--- src/rtl/inst_fetch_pkg.sv ---
// Shared fetch-stage constants and default widths.
// INVALID_PC marks an empty PC slot that is never fetched.
package inst_fetch_pkg;

    localparam int DEF_QUEUE_DEPTH = 4;
    localparam int DEF_ADDR_WIDTH  = 32;
    localparam int DEF_DATA_WIDTH  = 32;
    localparam int GHR_WIDTH       = 5;

    localparam logic [31:0] INVALID_PC = 32'h0000_0000;
    localparam logic [31:0] INIT_PC    = 32'hBFC0_0000;

    typedef logic [DEF_ADDR_WIDTH-1:0] ADDR_BUS;
    typedef logic [DEF_DATA_WIDTH-1:0] DATA_BUS;
    typedef logic [GHR_WIDTH-1:0]      GHR_BUS;

endpackage

--- src/rtl/inst_fetch_queue.sv ---
// Fetch queue: entries are allocated in issue order at tail, filled in order
// at fill_ptr as ROM words return, and popped from head once filled.
module fetch_queue
    import inst_fetch_pkg::*;
#(
    parameter int QUEUE_DEPTH = DEF_QUEUE_DEPTH,
    parameter int ADDR_WIDTH  = DEF_ADDR_WIDTH,
    parameter int DATA_WIDTH  = DEF_DATA_WIDTH,
    parameter int GHR_WIDTH   = inst_fetch_pkg::GHR_WIDTH
) (
    input  logic                  clk,
    input  logic                  rst,
    input  logic                  flush,
    input  logic                  alloc_en,
    input  logic [ADDR_WIDTH-1:0] alloc_pc,
    input  logic                  alloc_taken,
    input  logic [GHR_WIDTH-1:0]  alloc_pht,
    input  logic                  fill_en,
    input  logic [DATA_WIDTH-1:0] fill_data,
    input  logic                  pop_en,
    output logic                  full,
    output logic                  head_filled,
    output logic                  head_at_fill,
    output logic [ADDR_WIDTH-1:0] head_pc,
    output logic [DATA_WIDTH-1:0] head_data,
    output logic                  head_taken,
    output logic [GHR_WIDTH-1:0]  head_pht
);

    localparam int PTR_W = $clog2(QUEUE_DEPTH);
    localparam int OCC_W = PTR_W + 1;

    logic [ADDR_WIDTH-1:0]  pc_q    [QUEUE_DEPTH];
    logic [ADDR_WIDTH-1:0]  pc_d    [QUEUE_DEPTH];
    logic [DATA_WIDTH-1:0]  data_q  [QUEUE_DEPTH];
    logic [DATA_WIDTH-1:0]  data_d  [QUEUE_DEPTH];
    logic [GHR_WIDTH-1:0]   pht_q   [QUEUE_DEPTH];
    logic [GHR_WIDTH-1:0]   pht_d   [QUEUE_DEPTH];
    logic [QUEUE_DEPTH-1:0] taken_q, taken_d;
    logic [QUEUE_DEPTH-1:0] filled_q, filled_d;
    logic [PTR_W-1:0]       head_q, head_d;
    logic [PTR_W-1:0]       tail_q, tail_d;
    logic [PTR_W-1:0]       fill_q, fill_d;
    logic [OCC_W-1:0]       occ_q, occ_d;

    always_comb begin
        pc_d     = pc_q;
        data_d   = data_q;
        pht_d    = pht_q;
        taken_d  = taken_q;
        filled_d = filled_q;
        head_d   = head_q;
        tail_d   = tail_q;
        fill_d   = fill_q;
        occ_d    = occ_q;
        if (flush) begin
            filled_d = '0;
            head_d   = '0;
            tail_d   = '0;
            fill_d   = '0;
            occ_d    = '0;
        end else begin
            if (alloc_en) begin
                pc_d[tail_q]     = alloc_pc;
                pht_d[tail_q]    = alloc_pht;
                taken_d[tail_q]  = alloc_taken;
                filled_d[tail_q] = 1'b0;
                tail_d           = tail_q + PTR_W'(1);
            end
            if (pop_en) begin
                filled_d[head_q] = 1'b0;
                head_d           = head_q + PTR_W'(1);
            end
            // A word bypassed straight to decode leaves its slot unfilled.
            if (fill_en) begin
                data_d[fill_q] = fill_data;
                if (!(pop_en && (fill_q == head_q)))
                    filled_d[fill_q] = 1'b1;
                fill_d = fill_q + PTR_W'(1);
            end
            occ_d = occ_q + OCC_W'(alloc_en) - OCC_W'(pop_en);
        end
    end

    always_ff @(posedge clk) begin
        if (!rst) begin
            filled_q <= '0;
            head_q   <= '0;
            tail_q   <= '0;
            fill_q   <= '0;
            occ_q    <= '0;
        end else begin
            filled_q <= filled_d;
            head_q   <= head_d;
            tail_q   <= tail_d;
            fill_q   <= fill_d;
            occ_q    <= occ_d;
        end
    end

    always_ff @(posedge clk) begin
        pc_q    <= pc_d;
        data_q  <= data_d;
        pht_q   <= pht_d;
        taken_q <= taken_d;
    end

    assign full         = (occ_q == OCC_W'(QUEUE_DEPTH));
    assign head_filled  = filled_q[head_q];
    assign head_at_fill = (head_q == fill_q) && (occ_q != '0);
    assign head_pc      = pc_q[head_q];
    assign head_data    = data_q[head_q];
    assign head_taken   = taken_q[head_q];
    assign head_pht     = pht_q[head_q];

endmodule

--- src/rtl/inst_fetch.sv ---
// Instruction fetch stage: issues in-order ROM reads, queues them, drops stale
// responses after a flush. Optional FETCH_BYPASS_EN forwards a returning word.
module inst_fetch
    import inst_fetch_pkg::*;
#(
    parameter int QUEUE_DEPTH = DEF_QUEUE_DEPTH,
    parameter int ADDR_WIDTH  = DEF_ADDR_WIDTH,
    parameter int DATA_WIDTH  = DEF_DATA_WIDTH,
    parameter int GHR_WIDTH   = inst_fetch_pkg::GHR_WIDTH
) (
    input  logic                  clk,
    input  logic                  rst,
    input  logic                  flush,
    input  logic [ADDR_WIDTH-1:0] pc_in,
    input  logic                  is_branch_taken_in,
    input  logic [GHR_WIDTH-1:0]  pht_index_in,
    output logic                  stall_out,
    output logic                  rom_req_valid,
    output logic [ADDR_WIDTH-1:0] rom_req_addr,
    input  logic                  rom_req_ready,
    input  logic                  rom_resp_valid,
    input  logic [DATA_WIDTH-1:0] rom_resp_data,
    output logic                  inst_valid,
    input  logic                  inst_ready,
    output logic [ADDR_WIDTH-1:0] inst_pc,
    output logic [DATA_WIDTH-1:0] inst_data,
    output logic                  inst_taken,
    output logic [GHR_WIDTH-1:0]  inst_pht_index
);

    localparam int CNT_W = $clog2(QUEUE_DEPTH) + 2;
    localparam logic [ADDR_WIDTH-1:0] INV_PC = ADDR_WIDTH'(INVALID_PC);

    logic             pc_valid, alloc, issue, resp_keep, pop;
    logic             q_full, head_filled, head_at_fill;
    logic [DATA_WIDTH-1:0] head_data;
    logic [CNT_W-1:0] out_cnt_q, out_cnt_d;
    logic [CNT_W-1:0] drop_cnt_q, drop_cnt_d;

    always_comb begin
        pc_valid      = (pc_in != INV_PC) && !flush;
        alloc         = !q_full;
        rom_req_valid = pc_valid && alloc;
        rom_req_addr  = pc_in;
        stall_out     = pc_valid && !(alloc && rom_req_ready);
        issue         = rom_req_valid && rom_req_ready;
        resp_keep     = rom_resp_valid && (drop_cnt_q == '0) && !flush;
    end

`ifdef FETCH_BYPASS_EN
    logic bypass;
    always_comb begin
        bypass     = resp_keep && !head_filled && head_at_fill;
        inst_valid = head_filled || bypass;
        inst_data  = bypass ? rom_resp_data : head_data;
    end
`else
    logic unused_head_at_fill;
    always_comb begin
        unused_head_at_fill = head_at_fill;
        inst_valid          = head_filled;
        inst_data           = head_data;
    end
`endif

    assign pop = inst_valid && inst_ready && !flush;

    // out_cnt tracks kept requests still in flight; on flush they all move
    // into drop_cnt, less any response landing in the flush cycle itself.
    always_comb begin
        out_cnt_d  = out_cnt_q;
        drop_cnt_d = drop_cnt_q;
        if (flush) begin
            out_cnt_d  = '0;
            drop_cnt_d = drop_cnt_q + out_cnt_q - CNT_W'(rom_resp_valid);
        end else begin
            if (rom_resp_valid && (drop_cnt_q != '0))
                drop_cnt_d = drop_cnt_q - CNT_W'(1);
            out_cnt_d = out_cnt_q + CNT_W'(issue) - CNT_W'(resp_keep);
        end
    end

    always_ff @(posedge clk) begin
        if (!rst) begin
            out_cnt_q  <= '0;
            drop_cnt_q <= '0;
        end else begin
            out_cnt_q  <= out_cnt_d;
            drop_cnt_q <= drop_cnt_d;
        end
    end

    fetch_queue #(
        .QUEUE_DEPTH(QUEUE_DEPTH),
        .ADDR_WIDTH (ADDR_WIDTH),
        .DATA_WIDTH (DATA_WIDTH),
        .GHR_WIDTH  (GHR_WIDTH)
    ) u_queue (
        .clk         (clk),
        .rst         (rst),
        .flush       (flush),
        .alloc_en    (issue),
        .alloc_pc    (pc_in),
        .alloc_taken (is_branch_taken_in),
        .alloc_pht   (pht_index_in),
        .fill_en     (resp_keep),
        .fill_data   (rom_resp_data),
        .pop_en      (pop),
        .full        (q_full),
        .head_filled (head_filled),
        .head_at_fill(head_at_fill),
        .head_pc     (inst_pc),
        .head_data   (head_data),
        .head_taken  (inst_taken),
        .head_pht    (inst_pht_index)
    );

endmodule

--- config.mk ---
export PLATFORM = asap7
export DESIGN_NAME = inst_fetch
export DESIGN_NICKNAME = d
export VERILOG_FILES = /design/src/rtl/inst_fetch_pkg.sv /design/src/rtl/inst_fetch_queue.sv /design/src/rtl/inst_fetch.sv
export SDC_FILE = /design/constraint.sdc
export NUM_CORES = 1
export LEC_CHECK = 0
export BUFFER_PORTS_ARGS = -buffer_cell BUFx2_ASAP7_75t_R
export CAP_MARGIN = 10
export CORE_MARGIN = 1.2
export CORE_UTILIZATION = 50
export CORNER = WC
export DETAILED_ROUTE_END_ITERATION = 10
export PLACE_DENSITY = 0.73
export SYNTH_ARGS = -nofsm -noshare
export SYNTH_HDL_FRONTEND = slang
export SYNTH_HIERARCHICAL = 1
export SYNTH_MINIMUM_KEEP_SIZE = 0
export SYNTH_SLANG_ARGS = --single-unit
--- constraint.sdc ---
# times in ps, capacitances in fF
create_clock -name clk -period 840 [get_ports clk]
set_clock_uncertainty 5 [all_clocks]
set_input_delay 84 -clock clk [delete_from_list [all_inputs] [get_ports clk]]
set_output_delay 84 -clock clk [all_outputs]
set_load 5 [all_outputs]
# == Yosys cells after proc, flatten, opt, wreduce, memory -nomap -nowiden ==
# Cells that the tools add are included.
# totals
input_bits,76
ff_bits,301
elab_cells,116
# op_classes
addsub,10
bitwise_logic,10
reduce_logical,26
n_mux,37
n_lt_le_gt_ge,11
eq_ne,2
# op_table
op,n
bitwise mux 128 bit,2
2-to-1 mux 32 bit,6
binary-select mux 32 bit (select 2 bit),2
demux 32 bit (select 2 bit),2
2-to-1 mux 4 bit,8
nonzero test 32 bit,1
bitwise mux 20 bit,1
logical AND 1 bit,16
2-to-1 mux 5 bit,3
binary-select mux 5 bit (select 2 bit),1
demux 5 bit (select 2 bit),1
">= comparator 3 bit, second input constant",3
"less-than comparator 2 x 3 -> 1 bit, second input constant",3
NOT 2 -> 3 bit,3
bitwise AND 4 bit,2
NOT 4 bit,2
subtractor 4 x 1 -> 4 bit,2
"adder 2 x 1 -> 2 bit, second input constant",3
demux 1 bit (select 2 bit),3
">= comparator 2 x 1 -> 1 bit, second input constant",3
"less-than comparator 3 x 1 -> 1 bit, second input constant",2
2-to-1 mux 1 bit,5
adder 4 x 1 -> 4 bit,1
adder 4 bit,1
other kinds (15),20

# == Longest topological paths before layout ==
# Gate-level depths: netlist (run 1).
# logic_depth
depth_word,14
ltp_mapped,13
ltp_nobuf,11

# == Hierarchy ==
# The synthesis (run 1) kept the hierarchy.
# modules_own_cells
module,instances,area_each_um2,cells_each,seq_area_each_um2
fetch_queue,1,206.030,1732,85.439
inst_fetch,1,14.493,132,2.333

# == Worst setup path after synthesis (run 1) ==
# OpenSTA, ideal clock, no wires.
# synth_timing
path_kind,register to register
from,register u_queue.head_q[0]
to,register u_queue.occ_q[2]
arrival_time_ps,631.4
period_less_slack_ps,664.5
n_path_buf,3
path_stages_with_launch,14
path_slack_ps,175.5
path_cell_list,DFFHQNx1 BUFx3 BUFx6f BUFx6f OR2x2 OAI21x1 AO21x1 AND3x1 XNOR2x2 AND2x2 FAx1 XNOR2x2 XNOR2x2 AND2x2
# synth_between
elab_chain_cells,5
# synth_lines
element,line_no,source
"start, declared",inst_fetch_queue.sv:41,"logic [PTR_W-1:0] head_q, head_d;"
"start signal, assigned",inst_fetch_queue.sv:88,head_q <= '0;
"start signal, assigned",inst_fetch_queue.sv:94,head_q <= head_d;
binary-select mux 1 bit (select 2 bit),inst_fetch_queue.sv:109,assign head_filled = filled_q[head_q];
2-to-1 mux 1 bit (not written as such),inst_fetch_queue.sv:109,
net inst_valid,inst_fetch.sv:23,"output logic inst_valid,"
logical AND 1 bit (2 in a row),inst_fetch.sv:66,assign pop = inst_valid && inst_ready && !flush;
net pop,inst_fetch.sv:34,"logic pc_valid, alloc, issue, resp_keep, pop;"
subtractor 3 x 1 -> 3 bit,inst_fetch_queue.sv:81,occ_d = occ_q + OCC_W'(alloc_en) - OCC_W'(pop_en);
"end signal, assigned",inst_fetch_queue.sv:91,occ_q <= '0;
"end signal, assigned",inst_fetch_queue.sv:97,occ_q <= occ_d;
"end, declared",inst_fetch_queue.sv:44,"logic [OCC_W-1:0] occ_q, occ_d;"
# The timed path passes the listed nets, and every way through them passes these cells. The select of a mux whose other input is x is not followed.
# A chain may end at the register's enable or synchronous reset.

# == Worst setup path after layout (run 1) ==
# layout_timing
from,register u_queue.head_q[0]
to,output port inst_data[8]
# layout_between
elab_chain_cells,4
# layout_lines
element,line_no,source
NOT 2 -> 3 bit (not written as such),inst_fetch_queue.sv:112,assign head_data = data_q[head_q];
binary-select mux 32 bit (select 2 bit),inst_fetch_queue.sv:112,
2-to-1 mux 32 bit (not written as such) (2 in a row),inst_fetch_queue.sv:112,
"end, declared",inst_fetch.sv:26,"output logic [DATA_WIDTH-1:0] inst_data,"
# Every way passes these cells. The select of a mux whose other input is x is not followed.

==> results.tsv, run 1 <==
metric	value	unit
synth_cells	1859	
synth_nets	1939	
netlist_area	220	um2
critPathMaxFanout	63	
fin_crit_sh	94.2	%
die_x	23.4	um
drt_iter0_drc	367	
row_count	77	
hold_viol	0	
dpl.hpwl	2.89	mm
final.min_clock_period	791	ps
rsz0062_at_grt	no	
cp-start-kind	register	
gp_congestion	0.536	
viasPerCell	7.89	
areaGrowthSynthToFinish	8.09	%
route.m3.wl	2.46	mm
clkSlewWorstSetupHoldPaths	23	ps
yosys_warnings	33	
intPower	0.698	mW
power_frac_seq	43.9	%
num-nets-final	2048	
htree_levels	2	
required	751	ps
tritoncts	done	
grt_pass1_wl	7.89	mm
p_leak	3000	nW
grt_usage	10.7	%
comb_power_share	26.9	%
slew_headroom	16.7	%
drv_slew	0	
drive_gt1_share	24.5	%
portBuffers	180	
diodes	0	
root_buffer	BUFx4	
avgSynthCellArea	0.118	um2
drc	0	
dieArea	546	um2
switching_share	29.5	%
drv_cap	0	
wl	5.08	mm
cts_made_buffers	40	
hold_class	in2reg	
tightest_slew	267	ps
placed_area	223	um2
p_clk_share	29.2	%
clock_latency	146	ps
critical_path_class	reg2out	
final_area	238	um2
cts_buffer_depth	3	
peakVddDrop	0.00213	V
finalSetupViolCount	0	
cts_setup_buffers	0	
crit_path_end_kind	primary output	
initial_core_util	50.6	%
wl_per_cell	2.36	um
core_area	434	um2
dr.pass1.iters	4	
grt-ovfl-total	0	
clock_sinks	301	
pin_count	181	
die_h	23.4	um
wl_m4	521	um
status	complete, no violations	
p_per_area	4180	nW/um2
dr_total_vias	16969	
fin_setup_tns	0	ps
wl_m2	1.92	mm
grt_max_degree	88	
ant_nets	0	
max_clock_freq	1260	MHz
worstPathArrival	702	ps
power_switching	0.293	mW
grt_pass1_vias	15471	
## registers in the layout, indices dropped and copies added (netlist names)
name and count:
u_queue/data_q 128, u_queue/pc_q 128, u_queue/pht_q 20, drop_cnt_q 4, out_cnt_q 4, u_queue/filled_q 4, u_queue/taken_q 4, u_queue/occ_q 3
u_queue/fill_q 2, u_queue/head_q 2, u_queue/tail_q 2
## placed cells by master (no fill, tap or decap), types with 3 or more instances in the layout
master and count:
AND2x2 12, AND3x1 85, AND4x1 141, AND5x1 71, AO21x1 420, AO21x2 6
AOI21x1 5, BUFx2 275, BUFx3 7, BUFx4 5, BUFx4f 11, BUFx5 9
BUFx8 35, DFFHQNx1 297, DFFHQNx3 3, FAx1 4, INVx1 296, INVx3 5
NAND2x1 82, NAND3x1 3, NOR2x1 77, OA211x2 79, OA21x2 6, OR2x2 3
OR3x1 8, OR4x1 10, OR5x1 5, XNOR2x2 14
## repair_timing
action                     in CTS  in global routing
setup endpoints to repair       0                  0
hold endpoints to repair      233                  0
hold buffers                   71                  0
resized for setup               0                  0
## stage by stage
step | utilization, % | setup slack (ps) | total power [mW] | instances | hold slack, ps
2_1_floorplan | - | 177 | 0.659 | 1859 | 72.2
6_report | 54.7 | 49.1 | 0.994 | 2151 | 16.0
4_1_cts | 54.7 | 34.1 | 0.996 | 2151 | 9.21
3_5_place_dp | 51.2 | 129 | 0.709 | 2009 | 76.9
3_3_place_gp | 51.2 | 134 | 0.707 | 2009 | 74.8
5_1_grt | 54.7 | 8.32 | 1.02 | 2151 | 2.87
## critical path, cell delays in order (launching register included)
cell	delay, ps
DFFHQNx3	128
BUFx5	98
BUFx5	129
NAND2x1	26
OA211x2	57
AO21x1	41
BUFx2	47
## power by group through the flow
| stage | Sequential [mW] | Combinational, mW | Clock (mW) |
|---|---|---|---|
| 2_1_floorplan | 0.442 | 0.217 | 0 |
| 3_3_place_gp | 0.447 | 0.260 | 0 |
| 3_5_place_dp | 0.447 | 0.262 | 0 |
| 4_1_cts | 0.436 | 0.267 | 0.293 |
| 5_1_grt | 0.438 | 0.279 | 0.305 |
| 6_report | 0.436 | 0.267 | 0.291 |
## path summary, 6_finish.rpt
check / from / endpoint / slack [ps] / cells after the start
worst min register to register: u_queue/pc_q[60]$_DFFE_PP_ / u_queue/pc_q[60]$_DFFE_PP_ / 77 / 1
worst max-delay path: u_queue/head_q[0]$_SDFFE_PP0P_ / inst_data[8] / 49 / 6
worst min-delay path: rom_resp_data[23] / u_queue/data_q[87]$_DFFE_PP_ / 16 / 4
worst max register to register: u_queue/head_q[1]$_SDFFE_PP0P_ / u_queue/occ_q[2]$_SDFF_PP0_ / 151 / 10
## layout make-up
cell class                      instances  area [um2]
Multi-Input combinational cell       1044         101
Fill cell                            2239         197
Timing Repair Buffer                  278        20.8
Clock inverter                          3       0.248
Tap cell                              154        4.49
Sequential cell                       301        87.9
Inverter                              303        13.5
Clock buffer                           68        9.78
## per-layer routing
layer,vias up,part of all wire [%],GRT usage (%)
M7,-,0,0
M6,0,0,0
M5,0,3.4,2.70
M4,169,10,2.29
M3,1184,48,21.8
M2,9077,38,25.4
M1,6539,-,-
(Power assumes the default switching activity.)
==> run 2: changes to the inputs <==
--- a/config.mk
+++ b/config.mk
@@ -5,13 +5,14 @@
 export SDC_FILE = /design/constraint.sdc
 export NUM_CORES = 1
 export LEC_CHECK = 0
+export ABC_CLOCK_PERIOD_IN_PS = 840
 export BUFFER_PORTS_ARGS = -buffer_cell BUFx2_ASAP7_75t_R
 export CAP_MARGIN = 10
 export CORE_MARGIN = 1.2
-export CORE_UTILIZATION = 50
+export CORE_UTILIZATION = 45
 export CORNER = WC
 export DETAILED_ROUTE_END_ITERATION = 10
-export PLACE_DENSITY = 0.73
+export PLACE_DENSITY = 0.68
 export SYNTH_ARGS = -nofsm -noshare
 export SYNTH_HDL_FRONTEND = slang
 export SYNTH_HIERARCHICAL = 1
==> results.tsv, run 2 (synthesis results as in run 1) <==
metric	value	unit	change
p_leak	2900	nW	-3.1%
reg.largest.list	u_queue/data_q: 128 flops, u_queue/pc_q: 128 flops, u_queue/pht_q: 20 flops		
worstPathArrival	644	ps	-58 ps
grt_max_degree	80		-9.1%
min-delay-start	rst		
diodes	0		unchanged
path_buf_inv	2		-1
dieArea	601	um2	+9.9%
hold_viol	0		unchanged
areaGrowthSynthToFinish	4.77	%	
rsz0062_at_grt	no		
wl_per_cell	2.50	um	+5.7%
clock_sinks	301		unchanged
path_cells	BUFx5, NOR2x1, AO21x1, AO21x1, BUFx2		
wl	5.12	mm	+0.87%
ant_nets	0		unchanged
peakVddDrop	0.00323	V	+52%
fin_crit_sh	87.3	%	-6.9 points
finalSetupViolCount	0		unchanged
drc	0		unchanged
critical_path_class	reg2out		
clkSlewWorstSetupHoldPaths	23	ps	about the same
hold_ws	7.56	ps	-8.40 ps
drv_cap	0		unchanged
hold_path_end	out_cnt_q[1]$_SDFF_PP0_		
min_delay_path_depth	2		-2
grt-ovfl-total	0		unchanged
r2r_start	u_queue/head_q[0]$_SDFFE_PP0P_		
core_area	482	um2	+11%
initial_core_util	45.7	%	-5.0 points
drive_gt1_share	20.3	%	-4.2 points
cts_buffer_depth	3		unchanged
grt_usage	9.92	%	-0.81 points
fin_setup_tns	0	ps	unchanged
cp_slowest_stage_delay	161	ps	+32 ps
crit_path_end_kind	primary output		
viasPerCell	7.98		+1.2%
hold_class	in2reg		
dpl.hpwl	2.98	mm	+3.4%
dr_total_vias	16393		-3.4%
path_common_cell	AO21x1		
m4_usage	2.39	%	+0.096 points
tritoncts	done		
post_cts_resized	0		unchanged
grt_pass1_wl	7.86	mm	-0.38%
dr.pass1.iters	4		unchanged
busiest_layer	M2		
cp-start-kind	register		
p_per_area	4130	nW/um2	-1.1%
cp_top_family	buffers and inverters		
tightest_slew	284	ps	+17.5 ps
required	751	ps	about the same
max_clock_freq	1360	MHz	+7.9%
slew_headroom	11.2	%	-5.5 points
ctsHoldBuffers	0		-100%
status	complete, no violations		
cp_slowest_cell	DFFHQNx3		
layout_common_cells	AO21x1 (420), DFFHQNx1 (297), INVx1 (296)		
die_h	24.5	um	+4.9%
use_m2	23.6	%	-1.8 points
gp_congestion	0.540		+0.76%
root_buffer	BUFx8		
reg2reg_setup_slack	173	ps	+21 ps
drt_iter0_drc	329		-10%
num-nets-final	1959		-4.3%
critPathMaxFanout	79		+25%
final.min_clock_period	733	ps	-57.6 ps
final_common_cell	AO21x1		
htree_levels	1		-1
r2r_end	u_queue/occ_q[2]$_SDFF_PP0_		
row_count	81		+5.2%
cts_setup_buffers	0		unchanged
clock_latency	125	ps	-21 ps
pin_count	181		unchanged
grt_pass1_vias	15189		-1.8%
drv_slew	0		unchanged
cts_made_buffers	19		-53%
grt_use_m3	20.2	%	-1.6 points
portBuffers	180		unchanged
reg2reg_depth	10		unchanged
die_x	24.5	um	+4.9%
fin_util	47.8	%	-6.9 points
==> run 2: cell count changes in the layout (fill, tap and decap cells not counted) <==
cell and delta:
BUFx2 -74, BUFx8 -32, BUFx16f +16, BUFx4f -10, BUFx4 -5, BUFx3 -3
INVx3 +2, BUFx10 -1, BUFx5 -1, CKINVDCx5p33 +1, INVx6 +1
==> run 2: area by class of cell <==
type / count / area, um2
fillers: 2530 / 251
multi-input cells: 1044 / 101
flip-flops and latches: 301 / 87.9
repair buffers: 210 / 15.8
inverters: 303 / 13.5
clock buffers: 26 / 6.71
well taps: 162 / 4.72
clock inverters: 7 / 0.831
==> run 2: worst max path at each step <==
stage,startpoint,cells past startpoint,endpoint
2_1_floorplan,u_queue/head_q[0]$_SDFFE_PP0P_,13,u_queue/occ_q[2]$_SDFF_PP0_
3_3_place_gp,pc_in[29],10,u_queue/pc_q[87]$_DFFE_PP_
3_5_place_dp,pc_in[29],10,u_queue/pc_q[87]$_DFFE_PP_
4_1_cts,u_queue/head_q[0]$_SDFFE_PP0P_,5,inst_pht_index[1]
5_1_grt,u_queue/head_q[0]$_SDFFE_PP0P_,5,inst_data[2]
6_report,u_queue/head_q[0]$_SDFFE_PP0P_,5,inst_data[2]
==> run 2: where the power goes <==
group | total [mW] | internal (mW) | switching (mW)
Combinational | 0.263 | 0.115 | 0.146
Clock | 0.254 | 0.134 | 0.121
Sequential | 0.436 | 0.412 | 0.0226
Total | 0.953 | 0.661 | 0.289
==> run 2: stage by stage <==
stage	worst slack [ps]	area, um2	std cells	power [mW]
CTS	117	230	2053	0.956
finish	107	230	2053	0.953
detailed placement	154	223	2020	0.709
global placement	155	223	2020	0.707
global route	89.5	230	2053	0.979
floorplan	177	220	1859	0.659
==> run 2: metal layers <==
metal | vias up | wire, um
M1 | 6344 | -
M2 | 8951 | 1980
M3 | 968 | 2460
M4 | 130 | 509
M5 | 0 | 171
M6 | 0 | 0
M7 | - | 0
